**config.mk**
```make
export PLATFORM = ihp-sg13g2
export DESIGN_NAME = crc8_serial_engine
export DESIGN_NICKNAME = d
export VERILOG_FILES = /design/src/rtl/crc8_serial_engine.sv
export SDC_FILE = /design/constraint.sdc
export NUM_CORES = 1
export LEC_CHECK = 0
export BUFFER_PORTS_ARGS = -buffer_cell sg13g2_buf_4
export CORE_MARGIN = 20
export CORE_UTILIZATION = 55
export CTS_BUF_LIST = sg13g2_buf_4 sg13g2_buf_8
export DETAILED_ROUTE_END_ITERATION = 7
export PLACE_DENSITY = 0.77
export SLEW_MARGIN = 5
export SYNTH_ARGS = -nofsm -noshare
export SYNTH_HDL_FRONTEND = slang
export SYNTH_SLANG_ARGS = --single-unit
```
**constraint.sdc**
```tcl
create_clock -name clk -period 1.89 [get_ports clk]
set_clock_uncertainty 0.15 [all_clocks]
set_input_delay 0.0945 -clock clk [delete_from_list [all_inputs] [get_ports clk]]
set_output_delay 0.0945 -clock clk [all_outputs]
set_load 0.05 [all_outputs]
```
**src/rtl/crc8_serial_engine.sv**
```systemverilog
`default_nettype none
// ============================================================================
//  Module      : crc8_serial_engine
//  Description : Bit-serial CRC engine. Accumulates an MSB-first XOR-feedback
//                LFSR over a framed bit stream and presents the final CRC and
//                a saturating frame length on a valid/ready output.
//  Revision    : 1.0 - initial release
// ============================================================================
module crc8_serial_engine #(
    parameter int               WIDTH = 8,
    parameter logic [WIDTH-1:0] POLY  = 8'h07,
    parameter logic [WIDTH-1:0] INIT  = 8'h00,
    parameter int               LEN_W = 16
) (
    input  logic             clk,
    input  logic             rst_n,
    input  logic             in_valid,
    output logic             in_ready,
    input  logic             in_bit,
    input  logic             in_last,
    output logic             out_valid,
    input  logic             out_ready,
    output logic [WIDTH-1:0] out_crc,
    output logic [LEN_W-1:0] out_len
);

    typedef enum logic [1:0] {
        ST_IDLE  = 2'd0,
        ST_SHIFT = 2'd1,
        ST_HOLD  = 2'd2
    } state_t;

    localparam logic [LEN_W-1:0] LEN_MAX = '1;
    localparam logic [LEN_W-1:0] LEN_ONE = {{(LEN_W-1){1'b0}}, 1'b1};

    state_t           state_q, state_d;
    logic [WIDTH-1:0] crc_q,   crc_d;
    logic [LEN_W-1:0] len_q,   len_d;

    logic             accept;
    logic             fb;
    logic [WIDTH-1:0] crc_next;
    logic [LEN_W-1:0] len_next;

    // Handshake flags decoded from state only, so no input reaches them combinationally
    always_comb begin
        in_ready  = 1'b1;
        out_valid = 1'b0;
        if (state_q == ST_HOLD) begin
            in_ready  = 1'b0;
            out_valid = 1'b1;
        end
    end

    // One LFSR step and saturating length increment for the bit on the input
    always_comb begin
        accept   = in_valid && in_ready;
        fb       = crc_q[WIDTH-1] ^ in_bit;
        crc_next = {crc_q[WIDTH-2:0], 1'b0} ^ (fb ? POLY : {WIDTH{1'b0}});
        len_next = (len_q == LEN_MAX) ? len_q : (len_q + LEN_ONE);
    end

    // Next-state logic: shift while accepting, freeze in HOLD, reload on handshake
    always_comb begin
        state_d = state_q;
        crc_d   = crc_q;
        len_d   = len_q;
        case (state_q)
            ST_IDLE, ST_SHIFT: begin
                if (accept) begin
                    crc_d   = crc_next;
                    len_d   = len_next;
                    state_d = in_last ? ST_HOLD : ST_SHIFT;
                end
            end
            ST_HOLD: begin
                if (out_ready) begin
                    crc_d   = INIT;
                    len_d   = '0;
                    state_d = ST_IDLE;
                end
            end
            default: begin
                crc_d   = INIT;
                len_d   = '0;
                state_d = ST_IDLE;
            end
        endcase
    end

    // State registers; reset aborts any frame in flight
    always_ff @(posedge clk or negedge rst_n) begin
        if (!rst_n) begin
            state_q <= ST_IDLE;
            crc_q   <= INIT;
            len_q   <= '0;
        end else begin
            state_q <= state_d;
            crc_q   <= crc_d;
            len_q   <= len_d;
        end
    end

    // Live register values are presented; they are only meaningful in HOLD
    always_comb begin
        out_crc = crc_q;
        out_len = len_q;
    end

endmodule
`default_nettype wire

```
======== Word-level counts from Yosys, hierarchy flattened ========
Index checks and enable logic that the tools add are counted.
word-level totals
  register bits ........................... 26
  bits of input ports ..................... 6
  output and inout port bits .............. 26
  word-level logic and storage cells ...... 31
operators by class
  $add $sub $neg .......................... 1
  eq/ne operators ......................... 6
  muxes and demuxes ....................... 14
  bitwise gates (word level) .............. 2
  reduce and logical (&&, ||, !) cells .... 5
operators by type and width
  operator               count
  $mux 16                3
  $pmux 16 s2            1
  $add 16x1->16 const B  1
  $eq 16x16->1 const B   1
  $mux 8                 2
  $pmux 8 s2             1
  $xor 8x3->8            1
  $mux 2                 3
  $ne 2x2->1 const B     3
  $pmux 2 s2             1
  $mux 3                 1
  $reduce_and 3->1       1
  $eq 2x1->1 const B     1
  $eq 2x2->1 const B     1
  $logic_not 2->1        1
  $mux 1                 2
  $reduce_and 2->1       1
  $reduce_or 2->1        1
  $logic_and 1x1->1      1
  $xor 1x1->1            1

======== Logic depth before layout (Yosys ltp) ========
Gate-level depths: netlist of the first run.
  word-level depth ........................ 5
  depth in mapped cells ................... 7
  mapped depth without buffers ............ 4

======== Worst setup path after synthesis of the first run ========
No wires, ideal clock.
  kind .................................... register to output
  from .................................... register state_q[1]
  to ...................................... output port out_valid
  data arrival time ....................... 1.198 ns
  required time ........................... 1.646 ns
  slack ................................... 0.448 ns
  stages on the path, launching flop included .. 6
  buffers on the path ..................... 3
  path through ............................ dfrbpq_1 > buf_1 > buf_1 > buf_1 > nand2b_1 > inv_1
on the way
  word-level cells in the longest chain between the ends .. 2
ends and longest elaborated chain
  item                    line  text
  start, declared         36    state_t state_q, state_d;
  start signal, assigned  98    state_q <= state_d;
  $eq 2x2->1              49    if (state_q == ST_HOLD) begin
  $mux 1                  49
  end, declared           21    output logic out_valid,
Every way passes these cells.

======== Final worst setup path of the first run ========
  from .................................... register len_q[6], in the netlist out_len[6]
  to ...................................... register len_q[0], in the netlist out_len[0]
on the way
  word-level cells in the longest chain between the ends .. 3
ends and longest elaborated chain
  item                        line  text
  start, declared             38    logic [LEN_W-1:0] len_q, len_d;
  start signal, assigned      100   len_q <= len_d;
  $eq 16x16->1                60    len_next = (len_q == LEN_MAX) ? len_q : (len_q + LEN_ONE);
  $ne 2x2->1 (no line)        n/a
  $reduce_and 3->1 (no line)  n/a
Every way passes these cells.
A chain may end at the register's enable or synchronous reset.

==> results of run 1 <==
==> logic make-up (layout without fill, tap and decap cells) <==
kind of cell    Yosys count  in the layout  share of synthesized area, %
simple gates             84             84                          30.8
xor+xnor                  3              3                          1.65
compound gates           33             33                          12.8
flops                    26             26                          48.3
buf+inv                  15             62                          3.71
mux                       4              4                          2.75
==> where the power goes <==
group | internal (mW) | switching [mW]
sequential | 0.976 | 0.147
combinational | 0.314 | 0.501
clock | 0.101 | 0.126
total | 1.39 | 0.774
==> registers in the layout, summed over array words and instances (netlist names) <==
signal	cells
out_len	16
out_crc	8
state_q	2
==> final cells by class <==
cell class | instances | area [um^2] | share of cell area (%)
clock inverters | 2 | 10.9 | 0.334
multi-input cells | 124 | 1270 | 38.8
inverters | 7 | 38.1 | 1.17
clock buffers | 5 | 72.6 | 2.22
repair buffers | 48 | 601 | 18.4
flip-flops and latches | 26 | 1270 | 39.0
==> tightest hold or removal path, cell delays in order <==
cell	delay, ns
buf_4	0.06
nor2_1	0.06
nand2_1	0.05
a22oi_1	0.06
==> what timing repair did <==
item,4_1_cts,5_1_grt
hold endpoints to repair,10,0
gates resized for setup,0,0
hold buffers,3,0
setup buffers,0,0
==> through the flow <==
stage	area [um^2]	instances	power, mW
2_1_floorplan	2640	165	1.62
3_3_place_gp	3130	202	1.92
3_5_place_dp	3130	202	1.95
4_1_cts	3260	212	2.18
5_1_grt	3260	212	2.27
6_report	3260	212	2.17
==> routing by layer <==
layer / track usage (%) / up-vias
Metal1: - / 700
Metal2: 19.9 / 652
Metal3: 9.90 / 45
Metal4: 0.240 / 0
Metal5: 0 / -
==> path summary, 6_finish.rpt <==
kind | cells after the start | start | endpoint
max | 4 | out_len[6]$_DFFE_PN0P_ | out_len[0]$_DFFE_PN0P_
min | 4 | out_ready | out_len[15]$_DFFE_PN0P_
max reg2reg | 4 | out_len[6]$_DFFE_PN0P_ | out_len[0]$_DFFE_PN0P_
min reg2reg | 2 | out_crc[4]$_DFFE_PN0P_ | out_crc[4]$_DFFE_PN0P_
max in group asynchronous | 4 | rst_n | out_crc[4]$_DFFE_PN0P_
min in group asynchronous | 2 | rst_n | state_q[0]$_DFFE_PN0P_
==> cell usage in the layout (no fill, tap or decap), drive strengths merged <==
master | netlist | layout
and3 | 2 | 2
a21oi | 9 | 9
dfrbpq | 26 | 26
nand3b | 7 | 7
xnor2 | 2 | 2
o21ai | 11 | 11
nand4 | 6 | 6
nor3 | 6 | 6
or4 | 4 | 4
buf | 8 | 50
nor2 | 6 | 6
xor2 | 1 | 1
a22oi | 5 | 5
nand2b | 12 | 12
or2 | 2 | 2
a21o | 8 | 8
inv | 7 | 9
nor2b | 5 | 5
nand3 | 10 | 10
dlygate4sd3 | 0 | 3
nand2 | 18 | 18
mux2 | 4 | 4
nor4 | 6 | 6
==> synthesized netlist by cell type (3+ instances only) <==
master	instances	area, um^2
a21oi_1	9	81.6
or4_1	3	43.5
nor2b_1	5	45.4
buf_1	7	50.8
nand2b_1	11	99.8
a22oi_1	5	54.2
nand3_1	10	90.7
nand2_1	18	131
nor2_1	6	43.5
nor3_1	6	54.4
mux2_1	4	72.6
nor4_1	5	54.4
nand3b_1	7	88.9
dfrbpq_1	26	1270
nand4_1	6	65.3
o21ai_1	11	99.8
inv_1	7	38.1
a21o_1	8	102
==> run_results.csv, run 1 <==
group,metric,value,unit
clock_tree,cts_buffer_depth,2,
synthesis,synth_seq_cells,26,
detailed_routing,dr.pass1.iters,4,
place,hpwl,4340,um
clock_tree,cts_buffers,5,
place,pre_cts_ws,0.345,ns
global_routing,grt_overflow_total,0,
synthesis,synth_warnings,1,
clock_tree,clock-root-buffer,"buf_4",
worst_setup_path,required,1.81,ns
detailed_routing,dr_total_vias,1397,
detailed_routing,wire_per_inst,27.0,um
synthesis,synth_flop_cell,"dfrbpq_1",
power_and_ir_drop,p_leak,90.2,nW
clock_tree,cts-htree-levels,2,
floorplanning,rows,17,
sta,clock.fmax,629,MHz
sta,worst_pin_slew,0.379,ns
sta,slew_headroom,84.9,%
detailed_routing,top_layer,"Metal4",
synthesis,syn-cell-area,0.00264,mm^2
worst_setup_path,rrSetupSlack,0.30,ns
worst_setup_path,arrival,1.51,ns
detailed_routing,dr_wl_metal4,218,um
final_layout,fin_nets,218,
synthesis,synthCells,165,
worst_setup_path,crit_fanout,8,
synthesis,synth.avg_cell_area,16.0,um^2
clock_tree,insertion_delay,0.20,ns
sta,rsz0062_at_grt,"false",
clock_tree,clk_pin_slew,0.05,ns
final_layout,num-fill-cells,216,
detailed_routing,wl_metal3,2390,um
worst_setup_path,worst_setup_path_start_kind,"flip-flop",
floorplanning,tap_cells,0,
global_routing,track_usage,7.17,%
floorplanning,chipWidth,109,um
global_routing,grt_max_degree,9,
worst_setup_path,max_stage_delay,0.40,ns
sta,setup_tns,0,ns
clock_tree,cts_sinks,26,
floorplanning,die_area,0.0119,mm^2
detailed_routing,drc,0,
sta,layout_setup_ws,0.300,ns
worst_setup_path,cp.buffers_inverters,0,
power_and_ir_drop,peakVddDrop,13.6,mV
sta,drv_fanout,0,
detailed_routing,drt-metal2-wl,3130,um
floorplanning,start_util,59.8,%
detailed_routing,antenna_left,0,
worst_setup_path,crit_path_cell_trace,"nand4_1, nor4_2, nand2b_2, a22oi_1",
global_routing,antenna_found_initial,0,
final_layout,syn_to_final_growth,23.7,%
sta,slew_viol_final,0,
sta,hold_ws,0.0197,ns
sta,finalHoldViolCount,0,
sta,setup_violations,0,
final_layout,diodes,0,
clock_tree,cts_tree,"done",
global_routing,grt_pass1_wl,9520,um
worst_setup_path,crit_slowest_cell,"nor4_2",
place,io_buffers,31,
synthesis,syn_nets,171,
synthesis,ys_seq_area_share,48.3,%
sta,min_period_over_period,84.1,%
synthesis,synth.distinct_cells,26,
floorplanning,core_area,0.00441,mm^2
detailed_routing,via_per_inst,6.59,
worst_setup_path,path_class,"reg2reg",
final_layout,final_util,74.0,%
worst_setup_path,critPathTopFamily,"simple AND/OR/NAND/NOR gates",
global_routing,grt_pass1_vias,1415,
sta,min_period,1.59,ns
worst_setup_path,end_kind,"flip-flop",
detailed_routing,first_iter_violations,78,
run_status,status,"complete, no violations",
place,gp_congestion,0.509,
final_layout,final_layout_size_suffix_gt1_share,18.4,%
detailed_routing,drt-total-wl,5730,um
floorplanning,io_pins,32,
job,max-cap-violations,0,
power_and_ir_drop,p_per_area,664,mW/mm^2
floorplanning,die_y,109,um
min_path,hp-class,"in2reg",
(Power assumes the default switching activity.)
==> run 2: changes to the inputs <==
--- a/config.mk
+++ b/config.mk
@@ -7,10 +7,10 @@
 export LEC_CHECK = 0
 export BUFFER_PORTS_ARGS = -buffer_cell sg13g2_buf_4
 export CORE_MARGIN = 20
-export CORE_UTILIZATION = 55
+export CORE_UTILIZATION = 51
 export CTS_BUF_LIST = sg13g2_buf_4 sg13g2_buf_8
 export DETAILED_ROUTE_END_ITERATION = 7
-export PLACE_DENSITY = 0.77
+export PLACE_DENSITY = 0.75
 export SLEW_MARGIN = 5
 export SYNTH_ARGS = -nofsm -noshare
 export SYNTH_HDL_FRONTEND = slang
==> constraint.sdc (replaced) <==
create_clock -name clk -period 1.3 [get_ports clk]
set_clock_uncertainty 0.15 [all_clocks]
set_input_delay 0.065 -clock clk [delete_from_list [all_inputs] [get_ports clk]]
set_output_delay 0.065 -clock clk [all_outputs]
set_load 0.05 [all_outputs]
==> run 2 against run 1 <==
  * Sequential share of layout area fell by 2.7 points
  * Die area up 4.9%
  * First-iteration DRC count rose by 6.4%
  * Critical path type unchanged
  * Total power rose by 54%
  * Critical endpoint is now out_len[12]$_DFFE_PN0P_
  * Largest power group unchanged
  * Maximum frequency is 28% higher
  * Flip-flop and latch count unchanged
==> run_results.csv, run 2 (synthesized netlist as in run 1, its figures left out) <==
group,metric,value,unit
final_layout,fin_nets,243,
final_layout,final_cells,238,
place,place_inst,217,
floorplanning,die_area,0.0125,mm^2
power_and_ir_drop,pwr-share-comb,43.5,%
worst_setup_path,arrival,1.18,ns
worst_setup_path,rrSetupSlack,0.06,ns
detailed_routing,drc,0,
run_status,status,"complete, no violations",
place,place_area,0.00330,mm^2
floorplanning,die_y,112,um
global_routing,grt_max_degree,9,
power_and_ir_drop,power.share.switching,35.4,%
worst_setup_path,rr_startpoint,"out_len[4]$_DFFE_PN0P_",
floorplanning,core_area,0.00487,mm^2
sta,clock.fmax,806,MHz
detailed_routing,drt-total-wl,5790,um
detailed_routing,first_iter_violations,83,
worst_setup_path,path_class,"reg2reg",
final_layout,regArea,0.00129,mm^2
worst_setup_path,reg2reg_depth,5,
power_and_ir_drop,internal_power,2.16,mW
sta,drv_fanout,0,
clock_tree,cts_tree,"done",
global_routing,grt_pass1_vias,1416,
power_and_ir_drop,peakVddDrop,5.59,mV
worst_setup_path,r2r_end,"out_len[12]$_DFFE_PN0P_",
sta,setup_tns,0,ns
place,hpwl,4410,um
detailed_routing,antenna_left,0,
power_and_ir_drop,clockPowerShare,9.9,%
worst_setup_path,max_stage_delay,0.21,ns
min_path,hp-class,"in2reg",
floorplanning,rows,18,
floorplanning,io_pins,32,
detailed_routing,via_per_inst,6.29,
min_path,min_path_cells,4,
worst_setup_path,crit_slowest_cell,"nor4_1",
global_routing,antenna_found_initial,0,
sta,slew_viol_final,0,
sta,setup_violations,0,
final_layout,num-fill-cells,235,
final_layout,finalInstanceArea,0.00356,mm^2
detailed_routing,wire_per_inst,24.3,um
sta,min_period_over_period,95.4,%
final_layout,layout_common_cells,"buf_4, buf_1, nand2_1",
worst_setup_path,crit_fanout,7,
clock_tree,clock-root-buffer,"buf_4",
final_layout,diodes,0,
min_path,worstHoldStart,"in_bit",
place,gp_congestion,0.499,
place,io_buffers,31,
clock_tree,cts_sinks,26,
clock_tree,insertion_delay,0.20,ns
worst_setup_path,crit_path_cell_trace,"buf_1, nand2_1, nor4_1, mux2_1, a21o_1",
global_routing,grt_pass1_wl,9320,um
clock_tree,cts_buffers,5,
final_layout,layout_commonest_cell,"buf_4",
clock_tree,clk_pin_slew,0.05,ns
final_layout,syn_to_final_growth,34.9,%
power_and_ir_drop,p_per_area,938,mW/mm^2
sta,hold_ws,0.0155,ns
detailed_routing,dr.pass1.iters,4,
clock_tree,cts-htree-levels,2,
floorplanning,tap_cells,0,
floorplanning,start_util,54.2,%
worst_setup_path,worst_setup_path_start_kind,"flip-flop",
final_layout,largest_reg_flops,16,
worst_setup_path,end_kind,"flip-flop",
clock_tree,cts_buffer_depth,2,
floorplanning,chipWidth,112,um
power_and_ir_drop,p_leak,105,nW
min_path,hold_end,"out_crc[0]$_DFFE_PN0P_",
worst_setup_path,required,1.24,ns
power_and_ir_drop,p_switching,1.18,mW
sta,min_period,1.24,ns
sta,worst_pin_slew,0.226,ns
final_layout,final_layout_size_suffix_gt1_share,26.1,%
sta,slew_headroom,91.0,%
job,max-cap-violations,0,
detailed_routing,dr_total_vias,1496,
global_routing,track_usage,6.71,%
final_layout,multi_input_area,0.00129,mm^2
global_routing,grt_overflow_total,0,
sta,finalHoldViolCount,0,
power_and_ir_drop,power_frac_seq,46.6,%
power_and_ir_drop,p_total,3.34,mW
[run 2: changes by cell type in the layout (fill, tap and decap cells not counted)]
cell and delta:
a21o_2 +1, dfrbpq_2 +11, nor4_1 -2, buf_2 +3
dfrbpq_1 -11, a21o_1 -1, nor4_2 +2, inv_4 +1
buf_4 +3, buf_8 +2, buf_1 +17
[run 2: power groups by stage]
stage / sequential [mW] / combinational (mW) / clock, mW
detailed placement: 1.58 / 1.37 / 0
global route: 1.57 / 1.55 / 0.366
global placement: 1.57 / 1.34 / 0
CTS: 1.57 / 1.40 / 0.337
floorplan: 2.04 / 0.362 / 0
finish: 1.55 / 1.45 / 0.332
[run 2: metal layers]
layer / wire length [um] / up-vias / part of all wire, % / track usage (%)
Metal1: - / 755 / - / -
Metal2: 3020 / 681 / 52 / 18.1
Metal3: 2520 / 60 / 43 / 9.91
Metal4: 250 / 0 / 4.3 / 0
Metal5: 0 / - / 0 / 0
[run 2: through the flow]
stage,setup slack (ns),util (%)
after global routing,-0.000612,73.1
after CTS,0.0475,71.9
final,0.0594,73.1
after detailed placement,-0.0617,67.9
after global placement,-0.0407,67.9
after floorplan,-0.00140,-
[run 2: worst max-delay path: cells and delay by family, from the launching register on]
kind / cells / cell delay (ns)
buffers and inverters: 1 / 0.15
and+or+nand+nor: 2 / 0.35
muxes: 1 / 0.20
DFF: 1 / 0.19
AOI/OAI and AO/OA: 1 / 0.10
[run 2: repair_timing]
item,CTS,global route
resized for setup,2,4
setup buffers,4,6
pin swaps,3,3
endpoints found under the setup margin,8,9
endpoints found under the hold margin,10,0
hold buffers,3,0
[run 2: area by class of cell]
cell class	count	area share [%]
clock buffer	5	2.04
multi-input combinational	124	36.3
clock inverter	3	0.459
sequential	26	36.4
timing repair buffer	73	23.7
inverter	7	1.22
[run 2: worst max path at each step]
| stage | startpoint | to | slack, ns | cells past startpoint |
|---|---|---|---|---|
| 3_5_place_dp | out_len[9]$_DFFE_PN0P_ | out_len[1]$_DFFE_PN0P_ | -0.06 | 4 |
| 4_1_cts | out_len[3]$_DFFE_PN0P_ | out_len[0]$_DFFE_PN0P_ | 0.05 | 6 |
| 5_1_grt | out_len[4]$_DFFE_PN0P_ | out_len[12]$_DFFE_PN0P_ | -0.0006 | 5 |
| 2_1_floorplan | out_len[6]$_DFFE_PN0P_ | out_len[0]$_DFFE_PN0P_ | -0.001 | 4 |
| 3_3_place_gp | out_len[9]$_DFFE_PN0P_ | out_len[6]$_DFFE_PN0P_ | -0.04 | 4 |
| 6_report | out_len[4]$_DFFE_PN0P_ | out_len[12]$_DFFE_PN0P_ | 0.06 | 5 |
==> run 3: changes to the inputs <==
--- a/config.mk
+++ b/config.mk
@@ -7,10 +7,9 @@
 export LEC_CHECK = 0
 export BUFFER_PORTS_ARGS = -buffer_cell sg13g2_buf_4
 export CORE_MARGIN = 20
-export CORE_UTILIZATION = 51
-export CTS_BUF_LIST = sg13g2_buf_4 sg13g2_buf_8
+export CORE_UTILIZATION = 50
 export DETAILED_ROUTE_END_ITERATION = 7
-export PLACE_DENSITY = 0.75
+export PLACE_DENSITY = 0.74
 export SLEW_MARGIN = 5
 export SYNTH_ARGS = -nofsm -noshare
 export SYNTH_HDL_FRONTEND = slang
==> constraint.sdc (replaced) <==
create_clock -name clk -period 1.3 [get_ports clk]
set_clock_uncertainty 0.15 [all_clocks]
set_input_delay 0 -clock clk [delete_from_list [all_inputs] [get_ports clk]]
set_output_delay 0 -clock clk [all_outputs]
set_load 0.05 [all_outputs]
==> run 3 against run 2 <==
  * Maximum frequency fell by 3.5%
  * Combinational power down 3%
  * Cell area is 1.1% lower
  * Largest cell class is now multi-input combinational cells
==> run_results.csv, run 3 (synthesized netlist as in run 1, its figures left out) <==
group,metric,value,unit
clock_tree,cts_sinks,26,
global_routing,grt_overflow_total,0,
detailed_routing,via_per_inst,6.22,
worst_setup_path,crit_fanout,7,
sta,finalHoldViolCount,0,
final_layout,largest_reg_flops,16,
detailed_routing,wl_metal3,2530,um
detailed_routing,dr_total_vias,1450,
worst_setup_path,rrSetupSlack,0.01,ns
power_and_ir_drop,p_leak,106,nW
detailed_routing,drt-metal2-wl,3200,um
sta,rsz0062_at_grt,"true",
final_layout,final_layout_size_suffix_gt1_share,27.5,%
worst_setup_path,required,1.20,ns
sta,setup_violations,0,
final_layout,fin_nets,238,
detailed_routing,first_iter_violations,106,
sta,slew_viol_final,0,
floorplanning,rows,18,
floorplanning,chipWidth,113,um
worst_setup_path,crit_start,"out_len[3]$_DFFE_PN0P_",
detailed_routing,drt-total-wl,5960,um
job,max-cap-violations,0,
power_and_ir_drop,p_per_area,937,mW/mm^2
floorplanning,die_y,113,um
sta,worst_pin_slew,0.232,ns
worst_setup_path,reg2reg_depth,7,
floorplanning,die_area,0.0127,mm^2
floorplanning,tap_cells,0,
place,place_inst,218,
detailed_routing,dr.pass1.iters,4,
worst_setup_path,worst_setup_path_start_kind,"flip-flop",
detailed_routing,drc,0,
worst_setup_path,endpoint,"out_len[9]$_DFFE_PN0P_",
worst_setup_path,path_class,"reg2reg",
sta,slew_headroom,90.8,%
sta,drv_fanout,0,
sta,setup_tns,0,ns
floorplanning,start_util,53.9,%
clock_tree,clk_pin_slew,0.06,ns
min_path,hp-class,"in2reg",
global_routing,track_usage,6.68,%
global_routing,grt_pass1_vias,1453,
global_routing,antenna_found_initial,0,
clock_tree,cts_buffer_depth,2,
final_layout,syn_to_final_growth,33.4,%
final_layout,layout_common_cells,"buf_4, buf_1, nand2_1",
worst_setup_path,r2r_end,"out_len[9]$_DFFE_PN0P_",
final_layout,diodes,0,
place,hpwl,4580,um
detailed_routing,antenna_left,0,
clock_tree,cts_buffers,5,
global_routing,grt_max_degree,9,
sta,min_period_over_period,98.9,%
worst_setup_path,arrival,1.19,ns
worst_setup_path,end_kind,"flip-flop",
run_status,status,"complete, no violations",
floorplanning,io_pins,32,
detailed_routing,dr_wl_metal4,235,um
sta,hold_ws,0.0144,ns
global_routing,grt_pass1_wl,9430,um
final_layout,layout_commonest_cell,"buf_4",
sta,clock.fmax,778,MHz
clock_tree,cts_tree,"done",
final_layout,final_cells,233,
final_layout,final_util,71.9,%
clock_tree,clock-root-buffer,"buf_4",
final_layout,num-fill-cells,250,
worst_setup_path,rr_startpoint,"out_len[3]$_DFFE_PN0P_",
power_and_ir_drop,peakVddDrop,7.03,mV
detailed_routing,wire_per_inst,25.6,um
clock_tree,cts-htree-levels,2,
sta,min_period,1.29,ns
place,io_buffers,31,
place,gp_congestion,0.497,
floorplanning,core_area,0.00490,mm^2
clock_tree,insertion_delay,0.20,ns
power_and_ir_drop,p_total,3.30,mW
==> run 3: how the worst min path moves through the flow <==
stage               startpoint                 endpoint  slack [ns]  cells after the start
floorplan                rst_n   out_crc[0]$_DFFE_PN0P_       -0.05                      0
global placement       in_last   state_q[1]$_DFFE_PN0P_        0.04                      3
detailed placement     in_last   state_q[1]$_DFFE_PN0P_        0.04                      3
CTS                  out_ready  out_len[15]$_DFFE_PN0P_       0.003                      5
global route         out_ready  out_len[15]$_DFFE_PN0P_        0.02                      5
finish               out_ready  out_len[15]$_DFFE_PN0P_        0.01                      5
==> run 3: metrics by stage <==
step | worst slack, ns | instance area (um^2)
3_5_place_dp | -0.0388 | 3290
4_1_cts | 0.00607 | 3480
5_1_grt | -0.0463 | 3520
2_1_floorplan | -0.00140 | 2660
6_report | 0.0149 | 3520
3_3_place_gp | -0.0222 | 3290
==> run 3: timing repair <==
| item | in CTS | in global routing |
|---|---|---|
| resized for setup | 4 | 4 |
| hold endpoints to repair | 11 | 0 |
| setup endpoints to repair | 9 | 11 |
| hold buffers | 4 | 0 |
| setup buffers | 0 | 3 |
| pin swaps | 1 | 10 |
==> run 3: area by class of cell <==
class                   instances  area (um^2)  area share, %
flip-flops and latches         26         1290           36.8
multi-input cells             124         1310           37.2
clock inverters                 2         10.9          0.309
repair buffers                 68          787           22.4
clock buffers                   6         79.8           2.27
inverters                       7         39.9           1.13
==> run 3: per-layer routing <==
metal   global-route usage [%]  up-vias  part of all wire, %
Metal5                       0        -                    0
Metal3                    9.84       49                   42
Metal2                    17.6      653                   54
Metal4                   0.309        0                  3.9
Metal1                       -      748                    -
==> run 3: power breakdown <==
part,total (mW),internal (mW),switching [mW]
logic,1.40,0.524,0.876
clock network,0.333,0.156,0.178
registers,1.57,1.45,0.117
==> run 3: worst max-delay path, stage by stage (launching register included) <==
cell,delay [ns]
dfrbpq_2,0.20
nand4_1,0.16
buf_2,0.13
nor4_2,0.14
buf_2,0.14
buf_1,0.08
a22oi_1,0.07
o21ai_1,0.07
